$ cat src/rtl/apb_master_multi_bridge.sv
// Purpose   : APB4 master bridge; queued user commands become SETUP/ACCESS transfers to one of NUM_SLAVES slaves.
// Latency   : command pushed at edge N into an idle bridge -> SETUP after N+1, ACCESS after N+2, done after N+3 (zero-wait).
// Backpress : cmd_ready drops when the command FIFO holds CMD_DEPTH entries; a PREADY stall holds the FIFO head.
//
// Ports:
//   PCLK, PRESETn                      clock, async active-low reset
//   transfer/cmd_ready                 command push handshake
//   write_read, addr_in, wdata_in,     command fields (1=write)
//   strb_in
//   rdata_out, transfer_done, error    completion report (done is a 1-cycle pulse)
//   PADDR..PSTRB                       registered APB request outputs, PSEL one-hot
//   PRDATA, PREADY, PSLVERR            per-slave APB responses
module apb_master_multi_bridge #(
  parameter int ADDR_WIDTH     = 8,
  parameter int DATA_WIDTH     = 32,
  parameter int NUM_SLAVES     = 4,
  parameter int CMD_DEPTH      = 4,
  parameter int TIMEOUT_CYCLES = 16
) (
  input  logic                             PCLK,
  input  logic                             PRESETn,
  input  logic                             transfer,
  output logic                             cmd_ready,
  input  logic                             write_read,
  input  logic [ADDR_WIDTH-1:0]            addr_in,
  input  logic [DATA_WIDTH-1:0]            wdata_in,
  input  logic [DATA_WIDTH/8-1:0]          strb_in,
  output logic [DATA_WIDTH-1:0]            rdata_out,
  output logic                             transfer_done,
  output logic                             error,
  output logic [ADDR_WIDTH-1:0]            PADDR,
  output logic [NUM_SLAVES-1:0]            PSEL,
  output logic                             PENABLE,
  output logic                             PWRITE,
  output logic [DATA_WIDTH-1:0]            PWDATA,
  output logic [DATA_WIDTH/8-1:0]          PSTRB,
  input  logic [NUM_SLAVES*DATA_WIDTH-1:0] PRDATA,
  input  logic [NUM_SLAVES-1:0]            PREADY,
  input  logic [NUM_SLAVES-1:0]            PSLVERR
);

  localparam int STRB_W  = DATA_WIDTH / 8;
  localparam int SEL_W   = $clog2(NUM_SLAVES);
  localparam int PTR_W   = $clog2(CMD_DEPTH);
  localparam int CNT_W   = $clog2(CMD_DEPTH + 1);
  localparam int TO_W    = (TIMEOUT_CYCLES > 1) ? $clog2(TIMEOUT_CYCLES) : 1;
  localparam int TO_LAST = (TIMEOUT_CYCLES > 0) ? TIMEOUT_CYCLES - 1 : 0;

  typedef struct packed {
    logic [ADDR_WIDTH-1:0] addr;
    logic                  wr;
    logic [DATA_WIDTH-1:0] wdata;
    logic [STRB_W-1:0]     strb;
  } cmd_t;

  typedef enum logic [1:0] {S_IDLE, S_SETUP, S_ACCESS} state_t;

  // ---------------- command FIFO ----------------
  cmd_t             r_mem [CMD_DEPTH];
  logic [PTR_W-1:0] r_wr_ptr, r_rd_ptr;
  logic [CNT_W-1:0] r_count;
  logic             w_push, w_pop, w_empty;
  cmd_t             w_head;
  logic [SEL_W-1:0] w_head_idx;

  // Ready looks only at the count, so a same-cycle pop never makes room early.
  assign cmd_ready  = (r_count < CNT_W'(CMD_DEPTH));
  assign w_push     = transfer && cmd_ready;
  assign w_empty    = (r_count == '0);
  assign w_head     = r_mem[r_rd_ptr];
  assign w_head_idx = w_head.addr[ADDR_WIDTH-1 -: SEL_W];

  always_ff @(posedge PCLK) begin
    if (w_push) r_mem[r_wr_ptr] <= '{addr: addr_in, wr: write_read, wdata: wdata_in, strb: strb_in};
  end

  always_ff @(posedge PCLK or negedge PRESETn) begin
    if (!PRESETn) begin
      r_wr_ptr <= '0;
      r_rd_ptr <= '0;
      r_count  <= '0;
    end else begin
      if (w_push) r_wr_ptr <= (r_wr_ptr == PTR_W'(CMD_DEPTH - 1)) ? '0 : r_wr_ptr + PTR_W'(1);
      if (w_pop)  r_rd_ptr <= (r_rd_ptr == PTR_W'(CMD_DEPTH - 1)) ? '0 : r_rd_ptr + PTR_W'(1);
      if (w_push && !w_pop)      r_count <= r_count + CNT_W'(1);
      else if (!w_push && w_pop) r_count <= r_count - CNT_W'(1);
    end
  end

  // ---------------- APB engine ----------------
  state_t                r_state, w_state_nxt;
  logic [ADDR_WIDTH-1:0] r_paddr, w_paddr_nxt;
  logic [NUM_SLAVES-1:0] r_psel, w_psel_nxt;
  logic                  r_penable, w_penable_nxt;
  logic                  r_pwrite, w_pwrite_nxt;
  logic [DATA_WIDTH-1:0] r_pwdata, w_pwdata_nxt;
  logic [STRB_W-1:0]     r_pstrb, w_pstrb_nxt;
  logic [DATA_WIDTH-1:0] r_rdata, w_rdata_nxt;
  logic                  r_done, w_done_nxt;
  logic                  r_err, w_err_nxt;
  logic [TO_W-1:0]       r_to_cnt;

  logic                  w_sel_pready, w_sel_pslverr, w_timeout, w_complete;
  logic [DATA_WIDTH-1:0] w_sel_prdata;

  // Response mux keyed by the registered one-hot select, so other slaves are ignored.
  always_comb begin
    w_sel_pready  = 1'b0;
    w_sel_pslverr = 1'b0;
    w_sel_prdata  = '0;
    for (int i = 0; i < NUM_SLAVES; i++) begin
      if (r_psel[i]) begin
        w_sel_pready  = PREADY[i];
        w_sel_pslverr = PSLVERR[i];
        w_sel_prdata  = PRDATA[i*DATA_WIDTH +: DATA_WIDTH];
      end
    end
  end

  // Abort on the TIMEOUT_CYCLES-th consecutive ACCESS cycle with PREADY low.
  assign w_timeout  = (TIMEOUT_CYCLES > 0) && (r_state == S_ACCESS) && !w_sel_pready &&
                      (r_to_cnt == TO_W'(TO_LAST));
  assign w_complete = (r_state == S_ACCESS) && (w_sel_pready || w_timeout);
  assign w_pop      = !w_empty && ((r_state == S_IDLE) || w_complete);

  always_ff @(posedge PCLK or negedge PRESETn) begin
    if (!PRESETn)                                   r_to_cnt <= '0;
    else if (r_state == S_SETUP)                    r_to_cnt <= '0;
    else if (r_state == S_ACCESS && !w_sel_pready && !w_timeout)
                                                    r_to_cnt <= r_to_cnt + TO_W'(1);
  end

  always_ff @(posedge PCLK or negedge PRESETn) begin
    if (!PRESETn) r_state <= S_IDLE;
    else          r_state <= w_state_nxt;
  end

  always_comb begin
    w_state_nxt = r_state;
    case (r_state)
      S_IDLE:   if (!w_empty) w_state_nxt = S_SETUP;
      S_SETUP:  w_state_nxt = S_ACCESS;
      S_ACCESS: if (w_complete) w_state_nxt = w_empty ? S_IDLE : S_SETUP;
      default:  w_state_nxt = S_IDLE;
    endcase
  end

  always_comb begin
    w_paddr_nxt   = r_paddr;
    w_psel_nxt    = r_psel;
    w_penable_nxt = r_penable;
    w_pwrite_nxt  = r_pwrite;
    w_pwdata_nxt  = r_pwdata;
    w_pstrb_nxt   = r_pstrb;
    w_rdata_nxt   = r_rdata;
    w_done_nxt    = 1'b0;
    w_err_nxt     = 1'b0;
    if (r_state == S_SETUP) w_penable_nxt = 1'b1;
    if (w_complete) begin
      w_done_nxt    = 1'b1;
      w_err_nxt     = w_timeout | w_sel_pslverr;
      if (!r_pwrite) w_rdata_nxt = w_timeout ? '0 : w_sel_prdata;
      w_psel_nxt    = '0;
      w_penable_nxt = 1'b0;
    end
    // Loading the next command overrides the drop to idle, giving gap-free back-to-back SETUPs.
    if (w_pop) begin
      w_paddr_nxt   = w_head.addr;
      w_pwrite_nxt  = w_head.wr;
      w_pwdata_nxt  = w_head.wr ? w_head.wdata : '0;
      w_pstrb_nxt   = w_head.wr ? w_head.strb  : '0;
      w_psel_nxt    = NUM_SLAVES'(1) << w_head_idx;
      w_penable_nxt = 1'b0;
    end
  end

  always_ff @(posedge PCLK or negedge PRESETn) begin
    if (!PRESETn) begin
      r_paddr   <= '0;
      r_psel    <= '0;
      r_penable <= 1'b0;
      r_pwrite  <= 1'b0;
      r_pwdata  <= '0;
      r_pstrb   <= '0;
      r_rdata   <= '0;
      r_done    <= 1'b0;
      r_err     <= 1'b0;
    end else begin
      r_paddr   <= w_paddr_nxt;
      r_psel    <= w_psel_nxt;
      r_penable <= w_penable_nxt;
      r_pwrite  <= w_pwrite_nxt;
      r_pwdata  <= w_pwdata_nxt;
      r_pstrb   <= w_pstrb_nxt;
      r_rdata   <= w_rdata_nxt;
      r_done    <= w_done_nxt;
      r_err     <= w_err_nxt;
    end
  end

  assign PADDR         = r_paddr;
  assign PSEL          = r_psel;
  assign PENABLE       = r_penable;
  assign PWRITE        = r_pwrite;
  assign PWDATA        = r_pwdata;
  assign PSTRB         = r_pstrb;
  assign rdata_out     = r_rdata;
  assign transfer_done = r_done;
  assign error         = r_err;

endmodule
$ cat config.mk
export PLATFORM = ihp-sg13g2
export DESIGN_NAME = apb_master_multi_bridge
export DESIGN_NICKNAME = d
export VERILOG_FILES = /design/src/rtl/apb_master_multi_bridge.sv
export SDC_FILE = /design/constraint.sdc
export NUM_CORES = 1
export LEC_CHECK = 0
export BUFFER_PORTS_ARGS = -buffer_cell sg13g2_buf_2
export CAP_MARGIN = 10
export CORE_MARGIN = 17
export CORE_UTILIZATION = 44
export DETAILED_ROUTE_END_ITERATION = 7
export HOLD_SLACK_MARGIN = 0.05
export PLACE_DENSITY = 0.67
export SLEW_MARGIN = 0
export SYNTH_ARGS = -nofsm -noshare
export SYNTH_HDL_FRONTEND = slang
export SYNTH_SLANG_ARGS = --single-unit
$ cat constraint.sdc
create_clock -name PCLK -period 1.6 [get_ports PCLK]
set_input_delay 0.08 -clock PCLK [delete_from_list [all_inputs] [get_ports PCLK]]
set_output_delay 0.08 -clock PCLK [all_outputs]
set_load 0.02 [all_outputs]
==> After elaboration in Yosys (flattened, before gate mapping) <==
Memory sizes are Yosys's and may differ from the RTL's.
Index checks and enable logic that the tools add are counted.
{ "totals": {"regBits": 97, "ramBits": 180, "input_bits": 184, "output_inout_bits": 85, "wordCells": 88, "n_memories": 1} }
{ "classes": {"n_addsub": 5, "order_cmp": 1, "n_eq_ne": 7, "shift": 1, "n_mux": 34, "n_bitwise": 2, "n_reduce_logical": 23} }
{ "memory_table": {"columns": ["name", "depth", "width", "rd", "rd_clocked_by_memory_dff", "wr", "line", "rtl"], "rows": [
  ["r_mem", 4, 45, 1, 0, 1, "59", "cmd_t r_mem [CMD_DEPTH];"]
]} }
{ "op_table": {"columns": ["operator", "n"], "rows": [
  ["$mux 32", 6],
  ["$mux 4", 5],
  ["$mux 1", 16],
  ["$logic_and 1x1->1", 8],
  ["$mux 2", 4],
  ["$eq 2x2->1 const B", 3],
  ["$mux 3", 2],
  ["$pmux 2 s3", 1],
  ["$reduce_bool 2->1", 3],
  ["$logic_not 1->1", 5],
  ["$add 2x1->2 const B", 2],
  ["$add 4x1->4 const B", 1],
  ["$eq 4x4->1 const B", 1],
  ["$ne 2x2->1 const B", 2],
  ["$reduce_and 2->1", 2],
  ["$shl 1x2->4 const A", 1],
  ["$add 3x1->3 const B", 1],
  ["$logic_not 3->1", 1],
  ["$lt 3x3->1 const B", 1],
  ["$reduce_bool 3->1", 1],
  ["$sub 3x1->3 const B", 1],
  ["$eq 2x1->1 const B", 1],
  ["$logic_not 2->1", 1],
  ["$logic_or 1x1->1", 2],
  ["2 further kinds", 2]
]} }

==> Longest topological paths before layout <==
Gate-level depths: netlist (run 1).
{ "logic_depth": {"depth_word": 14, "ltp_mapped": 10} }

==> Least setup slack after synthesis (run 1) <==
Ideal clock, no wire load.
{ "synth_timing": {"path_type": "register -> register", "start": "reg r_psel[1] (netlist: PSEL[1])", "end": "reg r_pstrb[0] (netlist: PSTRB[0])", "t_arrival_ns": 1.157, "path_slack_ns": 0.321, "path_stages_with_launch": 11, "n_path_buf": 4, "period_less_slack_ns": 1.279, "cell_sequence": "dfrbpq_1 > buf_4 > nand2_1 > nand3_1 > buf_1 > a21o_2 > nand2_2 > inv_2 > buf_8 > buf_8 > mux2_1"} }
{ "synth_via": {"elab_chain_len": 10} }
{ "synth_lines": {"columns": ["element", "line", "rtl"], "rows": [
  ["start: declaration", "93", "logic [NUM_SLAVES-1:0] r_psel, w_psel_nxt;"],
  ["start signal: assignment", "190", "r_psel <= w_psel_nxt;"],
  ["$mux 1 (*) (3 in series)", "112", "if (r_psel[i]) begin"],
  ["$logic_not 1->1", "121", "assign w_timeout = (TIMEOUT_CYCLES > 0) && (r_state == S_ACCESS) && !w_sel_pready &&"],
  ["$logic_and 1x1->1 (2 in series)", "121", null],
  ["$logic_or 1x1->1 (*)", "123", "assign w_complete = (r_state == S_ACCESS) && (w_sel_pready || w_timeout);"],
  ["$logic_and 1x1->1 (*)", "123", null],
  ["$logic_or 1x1->1 (*)", "124", "assign w_pop = !w_empty && ((r_state == S_IDLE) || w_complete);"],
  ["$logic_and 1x1->1 (*)", "124", null],
  ["end signal: assignment", "194", "r_pstrb <= w_pstrb_nxt;"],
  ["end: declaration", "97", "logic [STRB_W-1:0] r_pstrb, w_pstrb_nxt;"]
]} }
Every way passes the cells marked *; elsewhere a longest branch is shown, timed or not.
A chain may end at the register's enable or synchronous reset.

==> Worst setup path after layout (run 1) <==
{ "layout_timing": {"start": "reg r_psel[1] (netlist: PSEL[1])", "end": "reg r_rdata[3] (netlist: rdata_out[3])"} }
{ "layout_via": {"elab_chain_len": 9, "elab_cells_between_ends": 13} }
{ "layout_lines": {"columns": ["element", "line", "rtl"], "rows": [
  ["$mux 1 (3 in series)", "112", null],
  ["$logic_not 1->1", "121", null],
  ["$logic_and 1x1->1 (2 in series)", "121", null],
  ["$logic_or 1x1->1", "123", null],
  ["$logic_and 1x1->1", "123", null],
  ["$reduce_and 2->1 (no line)", null, null],
  ["end signal: assignment", "195", "r_rdata <= w_rdata_nxt;"],
  ["end: declaration", "98", "logic [DATA_WIDTH-1:0] r_rdata, w_rdata_nxt;"]
]} }
Parallel ways exist; a longest one is shown, timed or not.

==> results, run 1 <==
- After routing, the total negative slack on setup checks comes to 0 ns.
- The area inside the core boundary is 52,400 µm².
- The max-fanout violation count is 0.
- The launch point of the worst reg-to-reg path is PSEL[1].
- The run finished with clean final reports.
- Yosys instantiated no cell more often than dfrbpq_1.
- The maximum vdd ir drop is 11,900 µV.
- The maximum clock path buffer count is 3.
- Sorting the synthesized cells by area gives the leading types as dfrbpq_1 (58%), mux2_1 (17%), mux4_1 (7.3%), o21ai_1 (3.0%), and2_1 (2.7%).
- The tightest min-delay check is of the in -> async type.
- The global-route wire length before repair is 71.4 mm.
- The number of cell instances on the worst register-to-register path is 8.
- The site row count is 60.
- For this block, the initial DRC count from the detailed router was 381.
- The final global-route overflow total is 0.
- The floorplan step defined a die boundary enclosing 70,400 µm².
- The post-route netlist has 23.2% of its cells at a drive strength greater than 1.
- Routability-driven placement finished with a final weighted congestion of 0.494.
- The maximum number of pins on one net before global-route repair is 9.
- In this run the worst path has a maximum fanout of 8.
- The max capacitance violation total is 0.
- For this run, the number of Yosys warnings is 1.
- Global routing used 8.61% of the available tracks across all layers.
- In this run, synthesis produced a sequential element count of 277.
- The share of synthesized area occupied by flip-flops and latches is 57.7%.
- In the final design database the tool counted 1,768 nets.
- The count of different cell masters after synthesis is 33.
- Clock-pin slew was measured on the worst setup and hold paths at 0.03 ns.
- The post-placement cell area is 27,700 µm².
- The via count of the first global-routing pass is 10,073.
- For the pin with the worst max-slew slack, the measured transition is 0.392 ns.
- Of the post-synthesis cell area, the dominant cell type holds 57.7%.
- The synthesized instance count is 991.
- The leakage power total is 1600 nW.
- After detailed routing, no signal wire sits above Metal4.
- The detailed-route DRC error count is 0.
- The tree is rooted in a buf_8.
- The detailed router placed 8,987 vias in this run.
- The summed instance area of the synthesized netlist is 23,500 µm².
- The wire-length estimate of the detail-placed layout is 37.5 mm.
- The arrival time of data at the critical path endpoint is 1.60 ns.
- The clock period could shrink to 1.42 ns.
- The worst slack on hold paths is 0.0630 ns.
- Setup repair after global routing left no endpoint under its margin.
- The initial antenna violation count was 0.
- The clock tree from TritonCTS is done.
- After detailed routing, the Metal3 layer carries 23.4 mm of wire.
- The maximum operating frequency is 0.703 GHz.
- For this configuration, the core starts out at a cell density of 44.9%.
- Setup violations remaining at the end of the flow were counted as 0.
- For this block, wires on Metal2 add up to 23.4 mm.
- The count of nets left with antenna violations once routing finished came out at 0.
- After layout, the worst path uses 88.9% of the clock period.
- The slack of the worst reg-to-reg path is 0.18 ns.
- Input and output buffers added on the ports amount to 268.
- During I/O placement, the number of pins put on the boundary was 269.
- STA classifies the critical path endpoint as a flip-flop.
- The final hold violation count is 0.
- The total Metal4 wirelength after detailed routing is 701 µm.
- The number of buffers added by the clock tree synthesis step is 44.
- The width of the chip is 265 µm.
- In the synthesized netlist, the cells that appear most often are dfrbpq_1 (277), mux2_1 (225), o21ai_1 (77).
- The capturing point of the worst reg2reg path is rdata_out[3].
- Clock latency on the worst-skew pair, taken at its later pin, is 0.31 ns.
- The post-CTS setup buffer count is 0.
- Measured along the y axis, the die boundary spans 265 µm.
- The total length of routed wires is 47.5 mm.
- The clock tree synthesis step divided the H-tree into 3 levels.
- The number of antenna diodes in the final layout is 0.
- The dominant synthesized flop cell is dfrbpq_1.
- Each instance of the synthesized netlist takes up on average 23.8 µm².
- The areal power density over the cells is 970 nW/µm².
- Between clock sinks in the finished design, the worst skew comes to 0.0131 ns.
- The max-slew violation count was 0.
- The tree built by TritonCTS fans out to 277 sinks.
- The finished cells cover 30,500 µm².
- The critical path launch point type is a flip-flop.
- The worst slew slack as a fraction of its limit is 84.4%.
- Summed over all instances, the cell type with the most area after synthesis is dfrbpq_1.
- The required time of the critical path is 1.77 ns.
- The average via count per standard cell is 5.66.
- The setup path with the least slack is of type reg -> reg.
- During tapcell insertion the tool placed 0 well taps.
- Relative to the synthesized area, the layout overhead comes to 29.6%.
- The first-pass iteration count of the detailed router is 4.
- Dividing the detail-routed wire length by the instance count gives 29.9 µm.
cells in the final DEF, fill, tap and decap left out, types with 2 or more instances in the layout:
cell type	instances
buf_1	83
a221oi_1	35
mux4_1	45
nand3b_1	2
a21oi_1	6
inv_1	41
buf_8	17
nor3_1	41
and2_1	71
buf_4	7
o21ai_1	77
buf_2	299
tiehi	180
buf_16	40
mux2_1	225
dlygate4sd3_1	48
a21o_1	2
xor2_1	2
dfrbpq_1	277
or2_1	2
nand3_1	5
xnor2_1	4
nand2_1	10
nor2b_1	40
and3_1	2
nand2b_1	5
nand4_1	3
nor2_1	11
power by group:
group	internal [mW]	switching, mW
sequential	13.7	1.10
combinational	4.98	3.64
clock	4.07	2.06
critical path: stages (launching register included):
cell	delay (ns)
dfrbpq_1	0.20
buf_1	0.18
buf_1	0.17
buf_1	0.14
buf_1	0.17
a221oi_1	0.11
nor3_1	0.17
o21ai_1	0.11
o21ai_1	0.05
metal layers:
layer	GRT usage, %	up-vias
Metal4	0.238	0
Metal2	19.6	4050
Metal3	15.1	92
Metal1	-	4845
Metal5	0	-
how the worst max path moves through the flow:
stage / start / endpoint / slack [ns] / cells after the start
after CTS: PSEL[1] / rdata_out[3] / 0.12 / 7
after global placement: PSEL[1] / rdata_out[11] / 0.17 / 7
final: PSEL[1] / rdata_out[3] / 0.18 / 8
after floorplan: PSEL[1] / PSTRB[0] / 0.32 / 10
after detailed placement: PSEL[1] / rdata_out[3] / 0.13 / 7
after global routing: PSEL[0] / rdata_out[7] / 0.02 / 7
sequential cells by signal (all words and copies together) (netlist names), 2 cells and up:
name / cells
PSEL: 4
r_to_cnt: 4
r_mem: 180
r_rd_ptr: 2
PWDATA: 32
r_wr_ptr: 2
PSTRB: 4
rdata_out: 32
PADDR: 8
r_state: 2
r_count: 3
metrics by stage:
| stage | utilization (%) | cells | setup WS, ns | power, mW |
|---|---|---|---|---|
| 6_report | 58.3 | 1588 | 0.178 | 29.6 |
| 5_1_grt | 58.3 | 1588 | 0.0240 | 30.9 |
| 4_1_cts | 58.3 | 1588 | 0.123 | 29.8 |
| 3_5_place_dp | 52.8 | 1490 | 0.133 | 23.5 |
| 3_3_place_gp | 52.8 | 1490 | 0.173 | 23.3 |
| 2_1_floorplan | - | 1170 | 0.321 | 20.9 |
what timing repair did:
| action | 4_1_cts | 5_1_grt |
|---|---|---|
| hold endpoints to repair | 182 | 0 |
| hold buffers | 48 | 0 |
| resized for setup | 0 | 1 |
| setup endpoints to repair | 0 | 3 |
area by class of cell:
class	count	area [µm²]
clock buffer	50	2050
fill	2641	21900
inverter	42	230
multi-input combinational	595	8980
sequential	277	13600
tie	180	1310
timing repair buffer	444	4370
cells by family (layout without fill, tap and decap cells):
kind of cell | count (synthesis) | after routing | synth area share (%)
flops | 277 | 277 | 57.7
mux | 270 | 270 | 24.6
simple gates | 197 | 197 | 7.59
compound gates | 122 | 122 | 5.57
buf+inv | 118 | 536 | 4.16
xor+xnor | 6 | 6 | 0.370
other cells | 1 | 180 | 0.0308
Note: power is estimated with default switching activity, not from simulation.
==> run 2: changes to the inputs <==
--- a/config.mk
+++ b/config.mk
@@ -6,11 +6,11 @@
 export NUM_CORES = 1
 export LEC_CHECK = 0
 export BUFFER_PORTS_ARGS = -buffer_cell sg13g2_buf_2
-export CAP_MARGIN = 10
 export CORE_MARGIN = 17
 export CORE_UTILIZATION = 44
 export DETAILED_ROUTE_END_ITERATION = 7
 export HOLD_SLACK_MARGIN = 0.05
+export MAX_ROUTING_LAYER = Metal4
 export PLACE_DENSITY = 0.67
 export SLEW_MARGIN = 0
 export SYNTH_ARGS = -nofsm -noshare
==> run 2 against run 1 <==
First-iteration DRC count down 4.7%. Via count about the same. Critical path type unchanged. Final cell count unchanged. Sequential cell count unchanged. Critical path depth unchanged. Clock skew down 0.00069 ns. Hold slack worse by 0.0029 ns. Clock power about the same. Power about the same.
==> results, run 2 (same netlist as run 1, synthesis figures left out) <==
- Outcome: finished clean (unchanged).
- The most repeated library cell on the critical path is buf_1 (unchanged).
- The max-slew violation count came to 0 (unchanged).
- The areal power density over the cells is 969 nW/µm² (was 970 nW/µm²).
- The peak per-stage delay on the critical path is 0.20 ns (about the same).
- The overall die area is 70,400 µm² (unchanged).
- The remaining number of nets flagged by the antenna check after routing is 0 (unchanged).
- The fraction of layout instances using a drive strength above 1 is 23.2% (unchanged).
- The clock insertion delay at the later pin of the skew report is 0.31 ns (about the same).
- The global routing usage summed across all routing layers is 11.9% (was 8.61%).
- The part of the power in combinational logic is 29.2% (about the same).
- The worst slew slack as a fraction of its limit is 85.0% (was 84.4%).
- The clock-pin transition on the worst setup and hold timing paths is 0.03 ns (about the same).
- The site row count is 60 (unchanged).
- The required time of the critical path is 1.77 ns (about the same).
- The die height came to 265 µm (unchanged).
- The endpoint kind of the worst setup timing path is a flip-flop (unchanged).
- The total length of routed wires came to 47.4 mm (was 47.5 mm).
- The starting utilization of the core area is 44.9% (unchanged).
- The portion of total power attributed to sequential cells is 50.1% (about the same).
- The detailed router's first-iteration violation count came to 363 (was 381).
- The number of vias after detailed routing was 8,989 (was 8,987).
- The cell at the slowest stage of the critical path is dfrbpq_1 (unchanged).
- The setup-violating endpoint count in the final report is 0 (unchanged).
- The part of the cycle the worst path needs is 89.6% (was 88.9%).
- The number of clock sinks seen by CTS came to 277 (unchanged).
- The final hold violation count is 0 (unchanged).
- The critical path launch point type is a flip-flop (unchanged).
- The design internal power is 22.8 mW (about the same).
- Setup repair after global routing missed its margin: false (unchanged).
- The worst-case clock skew is 0.0124 ns (was 0.0131 ns).
- The minimum clock period is 1.43 ns (was 1.42 ns).
- The most frequent standard cell in the layout excluding fill and tap cells was buf_2 (unchanged).
- The clock tree from TritonCTS is done (unchanged).
- The maximum number of pins on one net before global-route repair is 9 (unchanged).
- The slack of the worst reg-to-reg path is 0.17 ns (was 0.18 ns).
- The average via count per standard cell is 5.66 (about the same).
- The area inside the core boundary came to 52,400 µm² (unchanged).
- The maximum clock path buffer count is 3 (unchanged).
- The number of buffers added by the clock tree synthesis step is 44 (unchanged).
- The initial antenna violation count was 0 (unchanged).
- The post-layout utilization of the core is 58.3% (unchanged).
- The flip-flop count of the largest register after layout is 180 (unchanged).
- The cell at the root of the clock tree is buf_8 (unchanged).
- The sum of negative setup slack is 0 ns (unchanged).
- The buffer and inverter count on the worst path is 4 (unchanged).
- The total number of nets in the final design is 1,768 (unchanged).
- The global placer's final weighted congestion is 0.614 (was 0.494).
- The largest delay contributor family on the critical path is buffers and inverters (unchanged).
- The maximum operating frequency is 0.697 GHz (was 0.703 GHz).
- The average wire per standard cell was 29.9 µm (about the same).
- The most flop-heavy register is r_mem (unchanged).
- The width of the chip came to 265 µm (unchanged).
- The pin slew with the least headroom to its limit is 0.376 ns (was 0.392 ns).
- Highest-count cells in the layout ignoring fill and taps: buf_2 (299), dfrbpq_1 (277), mux2_1 (225) (unchanged).
- The detailed-route DRC error count came to 0 (unchanged).
- The port buffer count is 268 (unchanged).
- The first-pass iteration count of the detailed router was 5 (was 4).
- The total power of the final layout is 29.6 mW (about the same).
- The max capacitance violation total is 0 (unchanged).
- Ordered list of cells on the worst path: buf_1 > buf_1 > buf_1 > buf_1 > a221oi_1 > nor3_1 > o21ai_1 > o21ai_1 (unchanged).
- The number of I/O pins came to 269 (unchanged).
- The final global-route overflow total is 0 (unchanged).
- The relative contribution of the clock network to total power is 20.7% (about the same).
- The number of fillers in the final layout is 2,641 (unchanged).
- The switching share of power was 22.9% (was 23.0%).
- The area taken by flip-flops and latches is 13,600 µm² (unchanged).
- The H-tree depth is 3 (unchanged).
- The leakage power total is 1600 nW (unchanged).
- The maximum vdd ir drop was 11,900 µV (about the same).
- The largest fanout on the critical path is 8 (unchanged).
- The arrival time of data at the critical path endpoint came to 1.61 ns (was 1.60 ns).
- The total half-perimeter wirelength after legalization and detailed placement is 37.5 mm (unchanged).
- The global-route wire length before repair is 71.5 mm (was 71.4 mm).
- The number of tapcells is 0 (unchanged).
- The via count of the first global-routing pass was 10,139 (was 10,073).
- The class of the most critical setup path is reg -> reg (unchanged).
- The layout overhead on the synthesized area came to 29.6% (unchanged).
- The type of the worst min-delay path is in -> async (unchanged).
- The diode insertion count for antenna repair is 0 (unchanged).
- The max-fanout violation count came to 0 (unchanged).
- The total area of multi-input combinational cells is 8980 µm² (unchanged).
- The switching power of the nets is 6.78 mW (was 6.80 mW).
## run 2: cell counts in the layout (fill, tap and decap cells not counted)
Identical to the previous run, type by type.
## run 2: what timing repair did
item | CTS | global route
gates resized for setup | 0 | 1
hold buffers | 48 | 0
hold endpoints to repair | 182 | 0
setup buffers | 0 | 0
endpoints found under the setup margin | 0 | 3
## run 2: metal layers
metal | vias to the layer above | track usage [%] | share of wire [%] | wire, µm
Metal3 | 102 | 15.1 | 49 | 23300
Metal4 | 0 | 0.238 | 1.3 | 613
Metal5 | - | - | 0 | 0
Metal1 | 4841 | - | - | -
Metal2 | 4046 | 19.5 | 49 | 23500
## run 2: worst paths after layout
path                              start  cells past startpoint            end
max in group asynchronous       PRESETn                      3     PWDATA[25]
max reg2reg                     PSEL[1]                      8   rdata_out[3]
min in group PCLK           PRDATA[115]                      4  rdata_out[19]
min                             PRESETn                      1   rdata_out[1]
min reg2reg                rdata_out[3]                      2   rdata_out[3]
max                             PSEL[1]                      8   rdata_out[3]
## run 2: worst reg2reg max path: stages, from the launching register on
cell      delay (ns)
dfrbpq_1        0.20
buf_1           0.19
buf_1           0.17
buf_1           0.14
buf_1           0.17
a221oi_1        0.11
nor3_1          0.17
o21ai_1         0.11
o21ai_1         0.04
## run 2: area by class of cell
type	instances	area share (%)
tie cells	180	4.28
clock buffers	50	6.72
flip-flops and latches	277	44.5
inverters	42	0.755
repair buffers	444	14.3
multi-input cells	595	29.5
## run 2: power by group through the flow
stage	Combinational [mW]	Sequential, mW	Clock, mW
finish	8.63	14.8	6.12
global route	9.40	15.1	6.44
CTS	8.72	14.9	6.19
detailed placement	8.61	14.9	0
global placement	8.50	14.8	0
floorplan	6.03	14.9	0
## run 2: metrics by stage
stage          hold slack (ns)  area (µm²)  instances  worst slack, ns
2_1_floorplan            0.177       24800       1170            0.321
3_3_place_gp             0.288       27700       1490            0.173
3_5_place_dp             0.291       27700       1490            0.133
4_1_cts                 0.0545       30500       1588            0.123
5_1_grt                 0.0529       30500       1588           0.0287
6_report                0.0601       30500       1588            0.166
==> run 3: changes to the inputs <==
--- a/config.mk
+++ b/config.mk
@@ -5,6 +5,7 @@
 export SDC_FILE = /design/constraint.sdc
 export NUM_CORES = 1
 export LEC_CHECK = 0
+export ABC_AREA = 1
 export BUFFER_PORTS_ARGS = -buffer_cell sg13g2_buf_2
 export CORE_MARGIN = 17
 export CORE_UTILIZATION = 44
==> run 3 against run 2 <==
Synthesized area increased by 2.4%. Die area up 2.1%. Largest power group unchanged. Fmax shrank 4.5%. Non-clock buffer count increased by 95.
==> results, run 3 <==
- Outcome: finished clean (unchanged).
- The most frequent standard cell in the layout excluding fill and tap cells is o21ai_1 (was buf_2).
- The largest delay contributor family on the critical path is buffers and inverters (unchanged).
- The clock-pin transition on the worst setup and hold timing paths is 0.03 ns (about the same).
- The launch point of the worst reg-to-reg path was PSEL[2] (was PSEL[1]).
- The class of the most critical setup path is reg -> reg (unchanged).
- The clock insertion delay at the later pin of the skew report is 0.31 ns (about the same).
- The total Metal4 wirelength after detailed routing is 916 µm (was 613 µm).
- The required time of the critical path is 1.79 ns (was 1.77 ns).
- Highest-count cells in the layout ignoring fill and taps: o21ai_1 (389), buf_2 (291), dfrbpq_1 (277) (was buf_2 (299), dfrbpq_1 (277), mux2_1 (225)).
- The cell at the root of the clock tree is buf_8 (unchanged).
- The worst min-delay path startpoint is PRDATA[110].
- The type of the worst min-delay path is in -> reg (was in -> async).
- The global routing usage summed across all routing layers came to 12.8% (was 11.9%).
- The die height is 268 µm (was 265 µm).
- The arrival time of data at the critical path endpoint is 1.69 ns (was 1.61 ns).
- The total number of nets in the final design is 2,349 (was 1,768).
- The total power of the final layout is 28.6 mW (was 29.6 mW).
- The port buffer count is 268 (unchanged).
- The count of different cell masters after synthesis was 27 (was 33).
- The fraction of layout instances using a drive strength above 1 is 16.9% (was 23.2%).
- The global placer's final weighted congestion was 0.732 (was 0.614).
- The pin slew with the least headroom to its limit is 0.252 ns (was 0.376 ns).
- The critical path launch point type is a flip-flop (unchanged).
- The peak per-stage delay on the critical path is 0.37 ns (was 0.20 ns).
- The worst hold path was traced through 4 stages.
- The maximum operating frequency is 0.666 GHz (was 0.697 GHz).
- The hold path endpoint is rdata_out[14].
- The first-pass iteration count of the detailed router is 4 (was 5).
- The synthesized instance count came to 1,515 (was 991).
- Ordered list of cells on the worst path: buf_1 > buf_2 > buf_2 > nand2_1 > o21ai_1 > a21oi_1 > a21oi_1 > dlygate4sd3_1 (was buf_1 > buf_1 > buf_1 > buf_1 > a221oi_1 > nor3_1 > o21ai_1 > o21ai_1).
- The maximum number of pins on one net before global-route repair is 9 (unchanged).
- The leakage power total was 1620 nW (was 1600 nW).
- The site row count is 61 (was 60).
- The number of buffers added by the clock tree synthesis step is 44 (unchanged).
- The most flop-heavy register is r_mem (unchanged).
- The maximum vdd ir drop came to 14,300 µV (was 11,900 µV).
- The most used standard cell by instance count after synthesis is o21ai_1 (was dfrbpq_1).
- The setup slack after placement is 0.114 ns (was 0.133 ns).
- The minimum clock period was 1.50 ns (was 1.43 ns).
- The number of vias after detailed routing is 11,722 (was 8,989).
- Most numerous cell types in the synthesized netlist: o21ai_1 (389), dfrbpq_1 (277), nand2_1 (275) (was dfrbpq_1 (277), mux2_1 (225), o21ai_1 (77)).
- The fraction of post-synthesis cell area in the top cell type by area is 56.3% (was 57.7%).
- The area inside the core boundary was 53,900 µm² (was 52,400 µm²).
- The flip-flop count of the largest register after layout is 180 (unchanged).
- The total length of routed wires was 52.1 mm (was 47.4 mm).
- The layout overhead on the synthesized area is 30.1% (was 29.6%).
- The highest routed metal layer is Metal4 (unchanged).
- The capturing point of the worst reg2reg path was error (was rdata_out[3]).
- The setup-violating endpoint count in the final report is 0 (unchanged).
- The number of I/O pins is 269 (unchanged).
- The detailed-route DRC error count is 0 (unchanged).
- The number of tapcells was 0 (unchanged).
- The total half-perimeter wirelength after legalization and detailed placement was 40.5 mm (was 37.5 mm).
- The dominant synthesized flop cell was dfrbpq_1 (unchanged).
- The number of storage elements in the synthesis netlist came to 277 (unchanged).
- The Metal2 layer wirelength in the final routing is 25.7 mm (was 23.5 mm).
- The areal power density over the cells is 913 nW/µm² (was 969 nW/µm²).
- The cell type contributing the most total cell area after synthesis is dfrbpq_1 (unchanged).
- The final hold violation count is 0 (unchanged).
- The sum of negative setup slack is 0 ns (unchanged).
- The average via count per standard cell was 5.40 (was 5.66).
- The max-fanout violation count is 0 (unchanged).
- The number of clock sinks seen by CTS is 277 (unchanged).
- The cell at the slowest stage of the critical path is dlygate4sd3_1 (was dfrbpq_1).
- The largest fanout on the critical path is 8 (unchanged).
- The diode insertion count for antenna repair is 0 (unchanged).
- The summed instance area of the synthesized netlist is 24,100 µm² (was 23,500 µm²).
- The initial antenna violation count is 0 (unchanged).
- The final global-route overflow total came to 0 (unchanged).
- The width of the chip is 268 µm (was 265 µm).
- The buffer and inverter count on the worst path was 4 (unchanged).
- The maximum clock path buffer count is 3 (unchanged).
- The remaining number of nets flagged by the antenna check after routing came to 0 (unchanged).
- The via count of the first global-routing pass is 12,372 (was 10,139).
- The share of synthesized area occupied by flip-flops and latches is 56.3% (was 57.7%).
- Top cells by area, synth: dfrbpq_1 (56%), o21ai_1 (15%), nand2_1 (8.3%), a21oi_1 (4.6%), inv_1 (4.0%) (was dfrbpq_1 (58%), mux2_1 (17%), mux4_1 (7.3%), o21ai_1 (3.0%), and2_1 (2.7%)).
- The max-slew violation count is 0 (unchanged).
- The endpoint kind of the worst setup timing path is a flip-flop (unchanged).
- The synthesis warning total is 1 (unchanged).
- The number of fillers in the final layout came to 2,885 (was 2,641).
- The overall die area was 71,900 µm² (was 70,400 µm²).
- The number of cell instances on the worst register-to-register path is 8 (unchanged).
- The starting utilization of the core area was 44.7% (was 44.9%).
- The post-layout utilization of the core is 58.2% (was 58.3%).
- The H-tree depth is 3 (unchanged).
- The detailed router's first-iteration violation count is 545 (was 363).
- The worst-case clock skew is 0.0123 ns (was 0.0124 ns).
- The average wire per standard cell was 24.0 µm (was 29.9 µm).
- The global-route wire length before repair is 81.1 mm (was 71.5 mm).
- The max capacitance violation total is 0 (unchanged).
- The synthesized area divided by synthesized cell count was 15.9 µm² (was 23.8 µm²).
- The worst slew slack as a fraction of its limit came to 89.9% (was 85.0%).
- The Metal3 routed wirelength is 25.5 mm (was 23.3 mm).
- The worst-case setup margin in the final layout was 0.0976 ns (was 0.166 ns).
- The clock tree from TritonCTS is done (unchanged).
- The part of the cycle the worst path needs came to 93.9% (was 89.6%).
- The slack of the worst reg-to-reg path is 0.1 ns (was 0.17 ns).
- Setup repair after global routing missed its margin: false (unchanged).
[run 3: cell count changes after synthesis, moves of 71 or more]
cell / previous run / this run
mux2_1: 225 / 6
and2_1: 71 / 0
a21oi_1: 6 / 123
nand2_1: 10 / 275
o21ai_1: 77 / 389
inv_1: 41 / 177
[run 3: cells by family (layout without fill, tap and decap cells)]
| group | after synthesis | count (layout) | synth area share (%) |
|---|---|---|---|
| multiplexers | 6 | 6 | 0.452 |
| XOR/XNOR | 6 | 6 | 0.361 |
| buffers and inverters | 297 | 772 | 9.45 |
| AND/OR/NAND/NOR | 381 | 381 | 12.6 |
| flip-flops | 277 | 277 | 56.3 |
| other | 1 | 180 | 0.0301 |
| AO/OA/AOI/OAI | 547 | 547 | 20.9 |
[run 3: metrics by stage]
stage,instance area [µm²],std cells,hold WS (ns)
final,31400,2169,0.0772
after global routing,31400,2169,0.0580
after CTS,31300,2168,0.0505
after global placement,28100,2045,0.277
after detailed placement,28100,2045,0.281
after floorplan,25400,1694,0.177
[run 3: worst max path at each step]
| stage | start | end | slack [ns] | depth (start not counted) |
|---|---|---|---|---|
| floorplan | PSEL[1] | PADDR[5] | 0.38 | 11 |
| global placement | PSEL[1] | PWDATA[20] | 0.21 | 11 |
| detailed placement | PSEL[1] | PWDATA[12] | 0.11 | 11 |
| CTS | PSEL[2] | error | 0.03 | 8 |
| global route | PSEL[1] | rdata_out[18] | 0.02 | 11 |
| finish | PSEL[2] | error | 0.1 | 8 |
[run 3: metal layers]
metal | vias to the layer above | global-route usage (%)
Metal4 | 0 | 0
Metal1 | 6364 | -
Metal2 | 5215 | 21.4
Metal3 | 143 | 16.2
Metal5 | - | -
[run 3: timing repair]
item                       4_1_cts  5_1_grt
hold buffers                    73        1
setup buffers                    0        0
hold endpoints to repair       200        1
setup endpoints to repair        0        6
resized for setup                0        5
[run 3: where the power goes]
group / total [mW] / switching [mW] / internal [mW]
combinational: 7.96 / 4.99 / 2.97
clock: 6.14 / 2.06 / 4.08
sequential: 14.5 / 0.993 / 13.5
[run 3: cell type report]
cell class,instances,area [µm²],share of cell area (%)
clock buffer,50,2050,6.54
inverter,183,1010,3.23
multi-input combinational,940,8260,26.3
sequential,277,13600,43.3
tie,180,1310,4.17
timing repair buffer,539,5170,16.5
[run 3: worst reg2reg max path, stage by stage, from the launching register on]
cell and delay, ns:
dfrbpq_1 0.23, buf_1 0.16, buf_2 0.14, buf_2 0.13
nand2_1 0.09, o21ai_1 0.09, a21oi_1 0.10, a21oi_1 0.07
dlygate4sd3_1 0.37
